===== src/rtl/param_link_pkg.sv =====
// Shared definitions for the pulse-parameter serial link: frame layout, control
// codes, framer state encoding and the checksum used by both link directions.
package param_link_pkg;

   localparam int FRAME_DATA_BYTES = 4;
   localparam int FRAME_LEN        = 6;

   typedef enum logic [7:0] {
      CTRL_SET_DELAY     = 8'd0,
      CTRL_SET_PERIOD    = 8'd1,
      CTRL_SET_PUMP      = 8'd2,
      CTRL_SET_PROBE     = 8'd3,
      CTRL_TOGGLE_PUMP   = 8'd4,
      CTRL_SET_BACKPULSE = 8'd5,
      CTRL_SET_ATT       = 8'd6
   } ctrl_code_e;

   typedef enum logic [2:0] {
      ST_IDLE       = 3'd0,
      ST_ARM        = 3'd1,
      ST_WAIT_START = 3'd2,
      ST_WAIT_END   = 3'd3,
      ST_GAP        = 3'd4,
      ST_FINISH     = 3'd5
   } tx_state_e;

   // Byte-wise sum of the payload, wrapping at 8 bits.
   function automatic logic [7:0] frame_checksum(input logic [31:0] data);
      logic [7:0] sum;
      sum = 8'h00;
      for (int k = 0; k < FRAME_DATA_BYTES; k++) begin
         sum = sum + data[8*k +: 8];
      end
      return sum;
   endfunction

endpackage


===== src/rtl/param_frame_tx.sv =====
// Host-bound framer: sends D0..D3, CTRL, CHK through the uart transmit port,
// one byte per handshake, with an idle gap between bytes and a start timeout.
module param_frame_tx
   import param_link_pkg::*;
#(
   parameter int GAP_CYCLES  = 16,
   parameter int ACK_TIMEOUT = 1024
) (
   input  logic        clk,
   input  logic        rst_n,
   input  logic        send,
   input  logic [31:0] send_data,
   input  logic [7:0]  send_ctrl,
   output logic        busy,
   output logic        done,
   output logic        dropped,
   output logic        err,
   output logic        transmit,
   output logic [7:0]  tx_byte,
   input  logic        is_transmitting
);

   localparam int GAP_W = (GAP_CYCLES > 0) ? $clog2(GAP_CYCLES + 1) : 1;
   localparam int TO_W  = (ACK_TIMEOUT > 0) ? $clog2(ACK_TIMEOUT + 1) : 1;
   localparam logic [GAP_W-1:0] GAP_LOAD = GAP_W'(GAP_CYCLES);
   localparam logic [TO_W-1:0]  TO_LIMIT = TO_W'(ACK_TIMEOUT);
   localparam logic [2:0]       LAST_IDX = 3'(FRAME_LEN - 1);

   tx_state_e        state_reg, state_next;
   logic [31:0]      data_reg, data_next;
   logic [7:0]       ctrl_reg, ctrl_next;
   logic [7:0]       chk_reg, chk_next;
   logic [2:0]       idx_reg, idx_next;
   logic [GAP_W-1:0] gap_cnt_reg, gap_cnt_next;
   logic [TO_W-1:0]  to_cnt_reg, to_cnt_next;
   logic             busy_reg, busy_next;
   logic             done_reg, done_next;
   logic             dropped_reg, dropped_next;
   logic             err_reg, err_next;
   logic             transmit_reg, transmit_next;
   logic [7:0]       tx_byte_reg, tx_byte_next;

   logic [7:0]       frame_bytes [FRAME_LEN];
   logic [7:0]       cur_byte;

   // Frame image built from the shadow registers, not the live inputs.
   genvar gi;
   generate
      for (gi = 0; gi < FRAME_DATA_BYTES; gi++) begin : g_data_bytes
         assign frame_bytes[gi] = data_reg[8*gi +: 8];
      end
   endgenerate
   assign frame_bytes[FRAME_DATA_BYTES]     = ctrl_reg;
   assign frame_bytes[FRAME_DATA_BYTES + 1] = chk_reg;

   always_comb begin
      cur_byte = 8'h00;
      if (idx_reg <= LAST_IDX) begin
         cur_byte = frame_bytes[idx_reg];
      end
   end

   always_ff @(posedge clk or negedge rst_n) begin
      if (!rst_n) begin
         state_reg <= ST_IDLE;
      end else begin
         state_reg <= state_next;
      end
   end

   always_comb begin
      state_next = state_reg;
      case (state_reg)
         ST_IDLE: begin
            if (send) state_next = ST_ARM;
         end
         ST_ARM: begin
            if (!is_transmitting) state_next = ST_WAIT_START;
         end
         ST_WAIT_START: begin
            if (is_transmitting)              state_next = ST_WAIT_END;
            else if (to_cnt_reg == TO_LIMIT)  state_next = ST_IDLE;
         end
         ST_WAIT_END: begin
            if (!is_transmitting) begin
               state_next = (idx_reg == LAST_IDX) ? ST_FINISH : ST_GAP;
            end
         end
         ST_GAP: begin
            if (gap_cnt_reg == '0) state_next = ST_ARM;
         end
         ST_FINISH: state_next = ST_IDLE;
         default:   state_next = ST_IDLE;
      endcase
   end

   // Next values for the datapath and the registered outputs.
   always_comb begin
      data_next     = data_reg;
      ctrl_next     = ctrl_reg;
      chk_next      = chk_reg;
      idx_next      = idx_reg;
      gap_cnt_next  = gap_cnt_reg;
      to_cnt_next   = to_cnt_reg;
      busy_next     = busy_reg;
      tx_byte_next  = tx_byte_reg;
      done_next     = 1'b0;
      dropped_next  = 1'b0;
      err_next      = 1'b0;
      transmit_next = 1'b0;

      if (send && state_reg != ST_IDLE) begin
         dropped_next = 1'b1;
      end

      case (state_reg)
         ST_IDLE: begin
            if (send) begin
               data_next = send_data;
               ctrl_next = send_ctrl;
               chk_next  = frame_checksum(send_data);
               idx_next  = 3'd0;
               busy_next = 1'b1;
            end
         end
         ST_ARM: begin
            if (!is_transmitting) begin
               tx_byte_next  = cur_byte;
               transmit_next = 1'b1;
               to_cnt_next   = '0;
            end
         end
         ST_WAIT_START: begin
            if (!is_transmitting) begin
               if (to_cnt_reg == TO_LIMIT) begin
                  err_next  = 1'b1;
                  busy_next = 1'b0;
               end else begin
                  to_cnt_next = to_cnt_reg + 1'b1;
               end
            end
         end
         ST_WAIT_END: begin
            if (!is_transmitting) begin
               if (idx_reg == LAST_IDX) begin
                  done_next = 1'b1;
                  busy_next = 1'b0;
               end else begin
                  idx_next     = idx_reg + 3'd1;
                  gap_cnt_next = GAP_LOAD;
               end
            end
         end
         ST_GAP: begin
            if (gap_cnt_reg != '0) gap_cnt_next = gap_cnt_reg - 1'b1;
         end
         default: begin
         end
      endcase
   end

   always_ff @(posedge clk or negedge rst_n) begin
      if (!rst_n) begin
         data_reg     <= '0;
         ctrl_reg     <= '0;
         chk_reg      <= '0;
         idx_reg      <= '0;
         gap_cnt_reg  <= '0;
         to_cnt_reg   <= '0;
         busy_reg     <= 1'b0;
         done_reg     <= 1'b0;
         dropped_reg  <= 1'b0;
         err_reg      <= 1'b0;
         transmit_reg <= 1'b0;
         tx_byte_reg  <= 8'h00;
      end else begin
         data_reg     <= data_next;
         ctrl_reg     <= ctrl_next;
         chk_reg      <= chk_next;
         idx_reg      <= idx_next;
         gap_cnt_reg  <= gap_cnt_next;
         to_cnt_reg   <= to_cnt_next;
         busy_reg     <= busy_next;
         done_reg     <= done_next;
         dropped_reg  <= dropped_next;
         err_reg      <= err_next;
         transmit_reg <= transmit_next;
         tx_byte_reg  <= tx_byte_next;
      end
   end

   assign busy     = busy_reg;
   assign done     = done_reg;
   assign dropped  = dropped_reg;
   assign err      = err_reg;
   assign transmit = transmit_reg;
   assign tx_byte  = tx_byte_reg;

endmodule


===== config.mk =====
export PLATFORM = asap7
export DESIGN_NAME = param_frame_tx
export DESIGN_NICKNAME = d
export VERILOG_FILES = /design/src/rtl/param_link_pkg.sv /design/src/rtl/param_frame_tx.sv
export SDC_FILE = /design/constraint.sdc
export NUM_CORES = 1
export LEC_CHECK = 0
export BUFFER_PORTS_ARGS = -buffer_cell BUFx2_ASAP7_75t_R
export CAP_MARGIN = 40
export CORE_MARGIN = 1
export CORE_UTILIZATION = 61
export CORNER = WC
export CTS_BUF_LIST = BUFx8_ASAP7_75t_R
export CTS_CLUSTER_DIAMETER = 10
export DETAILED_ROUTE_END_ITERATION = 16
export PLACE_DENSITY = 0.85
export SYNTH_ARGS = -nofsm -noshare
export SYNTH_HDL_FRONTEND = slang
export SYNTH_SLANG_ARGS = --single-unit
export TNS_END_PERCENT = 100

===== constraint.sdc =====
# times in ps, capacitances in fF
create_clock -name clk -period 740 [get_ports clk]
set_input_delay 148 -clock clk [delete_from_list [all_inputs] [get_ports clk]]
set_output_delay 148 -clock clk [all_outputs]
set_load 1 [all_outputs]

==> results of run 1 <==
## worst max-delay path, delay by kind of cell
kind	cells	cell delay (ps)
AOI/OAI and AO/OA	2	86
and+or+nand+nor	1	43
buffers and inverters	2	61
adders and majority gates	4	383
## per-layer routing
layer / vias to the layer above / share of wire [%] / wire [µm] / global-route usage, %
M3: 326 / 50 / 648 / 20.4
M2: 2712 / 34 / 447 / 23.8
M5: 0 / 3.0 / 39 / 3.19
M1: 1813 / - / - / -
M7: - / 0 / 0 / 0
M4: 41 / 13 / 164 / 2.55
M6: 0 / 0 / 0 / 0
## cell type report
class / instances / share of cell area [%]
Inverter: 67 / 3.70
Timing Repair Buffer: 64 / 5.83
Clock inverter: 5 / 0.409
Multi-Input combinational cell: 317 / 42.1
Tap cell: 78 / 2.77
Sequential cell: 83 / 38.4
Tie cell: 83 / 4.43
Clock buffer: 11 / 2.35
## synthesized netlist by cell type (10+ instances only)
master and count:
FAx1 14, OA21x2 15, DFFASRHQNx1 83, OA211x2 12, XNOR2x2 13, AO221x1 10, NOR2x1 39, OAI21x1 24
AO21x1 61, NAND2x1 25, OR2x2 17, AND3x1 25, BUFx2 23, OR3x1 11, INVx1 64
## worst max path at each step
stage                 end  depth (start not counted)  slack [ps]
6_report       chk_reg[7]                          9          63
5_1_grt        chk_reg[7]                          9          51
4_1_cts        chk_reg[7]                          9          69
3_5_place_dp   chk_reg[7]                          9         -15
3_3_place_gp   chk_reg[7]                          9          -9
2_1_floorplan  chk_reg[7]                          8          77
## report_power, final
part / internal [W] / switching, W / leakage, nW
Sequential: 0.000161 / 0.0000376 / 188
Clock: 0.0000411 / 0.0000357 / 40.9
Combinational: 0.000129 / 0.000124 / 493
## per-stage QoR
step                setup WS, ps  setup TNS (ps)  instances  total power (W)  util, %
floorplan                   77.1               0        576         0.000419        -
global placement           -8.65           -8.65        692         0.000448     70.4
detailed placement         -15.3           -15.3        692         0.000453     70.4
CTS                         69.1               0        708         0.000530     72.4
global route                51.3               0        708         0.000551     72.4
finish                      63.3               0        708         0.000530     72.4
## cells by family (layout without fill, tap and decap cells)
family	count (synthesis)	after routing	share of synthesized area [%]
other	1	83	0.0613
adder cells (fa/ha/maj)	17	17	4.56
buffers and inverters	93	147	7.38
flip-flops	83	83	44.1
AO/OA/AOI/OAI	144	144	22.4
XOR/XNOR	17	17	3.82
AND/OR/NAND/NOR	139	139	17.6
==> flow_summary_export.csv, run 1 <==
group,metric,value,unit
hold_path,hold_path.class,"reg2reg",
clock_tree,clkLatencyLatePin,77,ps
floorplan,rows,39,
yosys,syn_area_per_cell,0.144,µm²
setup_path,reg2regPathDepth,5,
detailed_routing,firstDrtPassIters,4,
pwr,peakVddDrop,0.00300,V
placed_design,io_buffers,56,
global_routing,grt-ovfl-total,0,
cells_and_area,syn_to_final_growth,15.0,%
floorplan,fp.dieH,12.8,µm
timing,hold_viol,0,
floorplan,die_x,12.8,µm
detailed_routing,avgViaCountPerCell,6.91,
yosys,yosysUniqueCellTypes,40,
timing,maxSlewHeadroom,18.2,%
placed_design,place_area,79.7,µm²
global_routing,grt_max_degree,55,
yosys,synth_flop_cell,"DFFASRHQNx1",
cells_and_area,regArea,31.5,µm²
timing,hold_slack,82.1,ps
yosys,synth.area.top_cells,"DFFASRHQNx1 (44%), AO21x1 (7.5%), NOR2x1 (4.8%)",
cells_and_area,diodes,0,
setup_path,reg2reg_from,"state_reg[0]",
clock_tree,cts_made_buffers,9,
timing,grt_setup_unrepaired,"no",
cells_and_area,final_cell_area,82.0,µm²
clock_tree,clkTransAtPathRegs,24,ps
flow_run,max-cap-violations,0,
clock_tree,cts_tree,"done",
timing,finalMaxSlewViolations,0,
yosys,synth_seq_area_share,44.1,%
clock_tree,root_buffer,"BUFx8",
cells_and_area,drive_above_1_share,25.9,%
detailed_routing,wirelength,1300,µm
cells_and_area,largest_reg_flops,32,
setup_path,cpPeakStageDelay,156,ps
global_routing,grt_pass1_wl,2190,µm
setup_path,cp_data_arrival_time,723,ps
global_routing,first_global_vias,4741,
clock_tree,cts_resized,0,
setup_path,critPathLaunchType,"input port",
clock_tree,htreeDepth,3,
timing,tightest_slew,262,ps
yosys,syn-cell-area,71.3,µm²
floorplan,dieArea,164,µm²
pwr,power_density,6460,nW/µm²
detailed_routing,antenna_left,0,
cells_and_area,multi_input_area,34.5,µm²
yosys,post_synth_inst_count,494,
detailed_routing,wl_per_cell,1.84,µm
yosys,synth_top_area_cell,"DFFASRHQNx1",
timing,fin_skew,4.42,ps
setup_path,crit_fanout,3,
yosys,synth-seq-cells,83,
detailed_routing,drt-initial-drc-count,150,
clock_tree,hold_buffers,0,
clock_tree,cts_setup_buffers,0,
cells_and_area,final_cell_mix,"DFFASRHQNx1 (83), TIEHIx1 (83), INVx1 (65), AO21x1 (61), BUFx2 (60)",
setup_path,endpoint_kind,"register",
detailed_routing,route.detailed.drc,0,
hold_path,hold_depth,1,
yosys,ys_async_sr_fraction,100,%
setup_path,critical_path_class,"in2reg",
setup_path,reg2reg_setup_slack,173,ps
setup_path,critPathLaunch,"send_data[2]",
setup_path,required,787,ps
hold_path,worstHoldStart,"busy",
cells_and_area,nNetsFinal,683,
placed_design,post-dp-hpwl,982,µm
hold_path,hold_end,"busy",
timing,period_share,91.4,%
setup_path,r2r-end,"data_reg[22]",
placed_design,place_congestion,0.554,
clock_tree,cts.sinks,83,
floorplan,start_util,63.0,%
detailed_routing,vias,4892,
clock_tree,cts_buffer_depth,2,
floorplan,core-area,113,µm²
setup_path,critPathMostFrequentCell,"FAx1",
setup_path,cp_slowest_cell,"FAx1",
setup_path,cp_cell_sequence,"BUFx2 > FAx1 > INVx1 > FAx1 > FAx1 > MAJx2 > AO221x1 > AND3x1 > OA31x2",
timing,fmax,1480,MHz
timing,final-setup-viol-count,0,
cells_and_area,fillers,568,
yosys,ys_warn_count,1,
status,status,"complete, no violations",
floorplan,io_pins,57,
timing,fin_crit,677,ps
global_routing,grt_use_total,10.2,%
yosys,synth_top_area_share,44.1,%
pwr,leakage,723,nW
Power figures use the tool's default switching activity.
==> inputs of run 2 (changes only) <==
- CORE_UTILIZATION: 61 -> 60
- CTS_BUF_LIST: BUFx8_ASAP7_75t_R -> BUFx16f_ASAP7_75t_R
- PLACE_DENSITY: 0.85 -> 0.81
==> run 2 against run 1 <==
Net effect: flip-flop and latch count stayed put; critical path depth stayed put; core utilization shrank 1.6 points; power rose by 6.0%; via count shrank 1.1%; register-to-register slack worse by 8 ps; global-route usage about the same; critical path type unchanged; largest cell class unchanged.
==> flow_summary_export.csv, run 2 (synthesized netlist as in run 1, its figures left out) <==
group,metric,value,unit
status,status,"complete, no violations",
clock_tree,cts_tree,"done",
timing,maxSlewHeadroom,20.9,%
global_routing,grt-ovfl-total,0,
timing,tns,0,ps
cells_and_area,multi_input_area,34.5,µm²
detailed_routing,firstDrtPassIters,4,
hold_path,hold_path.class,"reg2reg",
setup_path,cp_data_arrival_time,711,ps
global_routing,grt_use_total,10.1,%
clock_tree,cts_setup_buffers,0,
cells_and_area,syn_to_final_growth,16.5,%
timing,fmax,1460,MHz
pwr,peakVddDrop,0.00342,V
detailed_routing,route.detailed.drc,0,
hold_path,worstHoldStart,"busy",
timing,grt_setup_unrepaired,"no",
timing,finalMaxSlewViolations,0,
clock_tree,clkLatencyLatePin,65,ps
flow_run,max-cap-violations,0,
setup_path,endpoint_kind,"register",
clock_tree,cts_made_buffers,9,
detailed_routing,wirelength,1310,µm
pwr,finalPower,0.000562,W
cells_and_area,nNetsFinal,683,
global_routing,grt_max_degree,45,
cells_and_area,regArea,31.5,µm²
detailed_routing,avgViaCountPerCell,6.81,
timing,period_share,92.3,%
clock_tree,clkTransAtPathRegs,15,ps
floorplan,fp.dieH,12.9,µm
timing,tightest_slew,253,ps
clock_tree,cts.sinks,83,
timing,final-setup-viol-count,0,
floorplan,dieArea,166,µm²
global_routing,first_global_vias,4714,
timing,hold_slack,83.7,ps
setup_path,required,768,ps
timing,fin_crit,683,ps
detailed_routing,antenna_left,0,
clock_tree,cts_resized,0,
clock_tree,cts_buffer_depth,2,
floorplan,core-area,117,µm²
clock_tree,htreeDepth,3,
placed_design,place_congestion,0.542,
global_routing,grt_pass1_wl,2190,µm
detailed_routing,drt-initial-drc-count,159,
pwr,leakage,750,nW
pwr,power_density,6760,nW/µm²
setup_path,reg2reg_from,"state_reg[0]",
setup_path,critical_path_class,"in2reg",
setup_path,critPathLaunch,"send_data[10]",
setup_path,reg2reg_setup_slack,166,ps
floorplan,io_pins,57,
cells_and_area,diodes,0,
setup_path,critPathLaunchType,"input port",
clock_tree,root_buffer,"BUFx16f",
cells_and_area,fillers,603,
floorplan,die_x,12.9,µm
detailed_routing,vias,4837,
cells_and_area,largest_reg_flops,32,
timing,fin_skew,4.85,ps
detailed_routing,wl_per_cell,1.85,µm
timing,hold_viol,0,
floorplan,start_util,60.8,%
clock_tree,hold_buffers,0,
cells_and_area,final_util,70.8,%
floorplan,rows,40,
cells_and_area,drive_above_1_share,25.7,%
cells_and_area,final_cell_mix,"DFFASRHQNx1 (83), TIEHIx1 (83), INVx1 (66), AO21x1 (61), BUFx2 (60)",
placed_design,post-dp-hpwl,987,µm
placed_design,io_buffers,56,
setup_path,crit_fanout,3,
==> run 2: layout make-up <==
class	count	area share (%)
Timing Repair Buffer	64	5.76
Clock inverter	7	0.457
Tap cell	80	2.81
Inverter	67	3.65
Multi-Input combinational cell	317	41.6
Clock buffer	9	3.48
Tie cell	83	4.37
Sequential cell	83	37.9
==> run 2: routing by layer <==
layer / vias to the layer above / wire length (µm) / GRT usage (%)
M1: 1813 / - / -
M2: 2660 / 457 / 23.2
M3: 321 / 681 / 21.3
M4: 43 / 137 / 2.31
M5: 0 / 37 / 2.91
M6: 0 / 0 / 0
M7: - / 0 / 0
==> run 2: worst max-delay path, cell delays in order <==
cell and delay (ps):
BUFx2 29, FAx1 59, INVx1 29, FAx1 160, FAx1 98, MAJx2 59, AO221x1 46, AND3x1 42
OA31x2 39
==> run 2: through the flow <==
step / area (µm²) / worst slack [ps] / std cells
3_5_place_dp: 79.8 / -2.09 / 694
4_1_cts: 83.0 / 55.3 / 710
6_report: 83.0 / 56.9 / 710
2_1_floorplan: 74.9 / 77.1 / 576
5_1_grt: 83.0 / 36.4 / 710
3_3_place_gp: 79.8 / 6.89 / 694
==> run 2: path summary, 6_finish.rpt <==
| check | to | depth (start not counted) |
|---|---|---|
| hold / removal | busy | 1 |
| setup / recovery | chk_reg[7] | 9 |
| hold reg to reg | busy | 1 |
| min in group asynchronous | to_cnt_reg[2] | 1 |
| max in group asynchronous | data_reg[0] | 2 |
| setup reg to reg | data_reg[9] | 4 |
==> run 2: power by group <==
group          total, W  switching, W  internal [W]
Clock          0.000107     0.0000405     0.0000668
Sequential     0.000201     0.0000394      0.000162
Combinational  0.000253      0.000123      0.000130
Total          0.000562      0.000203      0.000358
==> inputs of run 3 (changes only) <==
- CORE_UTILIZATION: 60 -> 54
- CTS_BUF_LIST: BUFx16f_ASAP7_75t_R -> BUFx4_ASAP7_75t_R BUFx8_ASAP7_75t_R BUFx16f_ASAP7_75t_R
- PLACE_DENSITY: 0.81 -> 0.77
- SETUP_SLACK_MARGIN: unset -> 2.0
- clock period: 740 -> 580 ps (I/O delays scaled with it)
==> run 3 against run 2 <==
Net effect: non-clock buffer count rose by 17; count of clock-buffer cells in the layout rose by 5; register-to-register slack got worse by 87 ps; critical path depth did not move; worst setup slack got worse by 16 ps; first-iteration DRC count fell by 16%; combinational power rose by 31%; clock power fell by 26%; power rose by 18%; die area rose by 9.4%; sequential power rose by 25%.
==> flow_summary_export.csv, run 3 (synthesized netlist as in run 1, its figures left out) <==
group,metric,value,unit
timing,fmax,1850,MHz
clock_tree,cts.sinks,83,
cells_and_area,regArea,31.5,µm²
setup_path,cpLargestDelayFamily,"adder cells",
setup_path,crit_fanout,2,
timing,period_share,93.0,%
floorplan,core-area,130,µm²
clock_tree,clkLatencyLatePin,93,ps
timing,maxSlewHeadroom,21.9,%
timing,grt_setup_unrepaired,"no",
global_routing,grt_pass1_wl,2200,µm
global_routing,grt_use_total,9.42,%
setup_path,cpPeakStageDelay,115,ps
cells_and_area,diodes,0,
timing,tns,0,ps
clock_tree,htreeDepth,3,
global_routing,first_global_vias,4729,
setup_path,critPathMostFrequentCell,"FAx1",
detailed_routing,wirelength,1320,µm
placed_design,post-dp-hpwl,984,µm
cells_and_area,fillers,708,
cells_and_area,final_cell_mix,"DFFASRHQNx1 (83), TIEHIx1 (83), BUFx2 (76), INVx1 (64), AO21x1 (61)",
clock_tree,cts_tree,"done",
clock_tree,cts_resized,0,
cells_and_area,final_cell_area,82.8,µm²
detailed_routing,drt-m2-wl,467,µm
setup_path,required,644,ps
detailed_routing,m3_length,667,µm
pwr,peakVddDrop,0.00243,V
detailed_routing,avgViaCountPerCell,6.76,
setup_path,cp_cell_sequence,"BUFx2 > FAx1 > INVx1 > FAx1 > FAx1 > MAJx2 > AO221x1 > AND3x1 > OA31x2",
pwr,power_density,7990,nW/µm²
floorplan,start_util,54.9,%
timing,hold_slack,48.9,ps
clock_tree,cts_made_buffers,9,
setup_path,critical_path_class,"in2reg",
floorplan,dieArea,182,µm²
clock_tree,cts_setup_buffers,0,
detailed_routing,route.detailed.drc,0,
cells_and_area,multi_input_area,34.5,µm²
clock_tree,root_buffer,"BUFx4",
timing,hold_viol,0,
setup_path,critPathBufInv,2,
clock_tree,clkTransAtPathRegs,36,ps
detailed_routing,routed-wl-m4,139,µm
cells_and_area,drive_above_1_share,28.0,%
hold_path,hold_path.class,"in2reg",
global_routing,grt-ovfl-total,0,
timing,tightest_slew,250,ps
floorplan,die_x,13.5,µm
placed_design,io_buffers,56,
setup_path,cp_data_arrival_time,603,ps
timing,final-setup-viol-count,0,
setup_path,cp_slowest_cell,"FAx1",
timing,fin_crit,539,ps
timing,finalMaxSlewViolations,0,
detailed_routing,antenna_left,0,
setup_path,reg2reg_setup_slack,78,ps
detailed_routing,firstDrtPassIters,3,
timing,fin_skew,6.96,ps
pwr,leakage,726,nW
floorplan,io_pins,57,
detailed_routing,vias,4938,
placed_design,place_area,81.1,µm²
detailed_routing,wl_per_cell,1.81,µm
setup_path,critPathLaunchType,"input port",
clock_tree,hold_buffers,0,
setup_path,endpoint_kind,"register",
global_routing,grt_max_degree,53,
clock_tree,cts_buffer_depth,2,
placed_design,place_congestion,0.542,
floorplan,rows,42,
cells_and_area,largest_reg_flops,32,
cells_and_area,nNetsFinal,700,
detailed_routing,drt-initial-drc-count,134,
flow_run,max-cap-violations,0,
status,status,"complete, no violations",
cells_and_area,syn_to_final_growth,16.1,%
floorplan,fp.dieH,13.5,µm
## run 3: cell count changes in the layout (fill, tap and decap cells not counted), sizes merged
cell / change
INV: -5
BUF: +22
## run 3: worst paths after layout
path | cells past startpoint | startpoint | end
setup / recovery | 9 | send_data[10] | chk_reg[7]
hold / removal | 2 | send_ctrl[7] | ctrl_reg[7]
setup reg to reg | 5 | state_reg[0] | data_reg[23]
hold reg to reg | 1 | busy | busy
max in group asynchronous | 2 | rst_n | data_reg[3]
min in group asynchronous | 1 | rst_n | tx_byte[0]
## run 3: where the power goes
group,internal [W],switching (W)
registers,0.000204,0.0000460
logic,0.000169,0.000162
clock network,0.0000368,0.0000420
total,0.000411,0.000250
## run 3: final cells by class
class	count	share of cell area, %
sequential	83	38.0
clock inverter	2	0.159
inverter	67	3.66
clock buffer	14	1.81
tie	83	4.39
multi-input combinational	317	41.7
timing repair buffer	81	7.29
tap	84	2.96
## run 3: layer usage
layer,GRT usage [%],vias up,share of wire (%)
M3,18.8,302,50
M2,21.6,2748,35
M1,-,1846,-
M6,0,0,0
M5,3.32,0,3.5
M4,2.58,42,11
M7,0,-,0
## run 3: per-stage QoR
stage | util (%) | setup WS, ps | std cells | power [W]
after floorplan | - | -37.0 | 576 | 0.000534
after global placement | 62.5 | -58.5 | 715 | 0.000579
after detailed placement | 62.5 | -59.9 | 715 | 0.000585
after CTS | 63.8 | 43.1 | 731 | 0.000663
after global routing | 63.8 | 26.1 | 731 | 0.000688
final | 63.8 | 40.5 | 731 | 0.000661
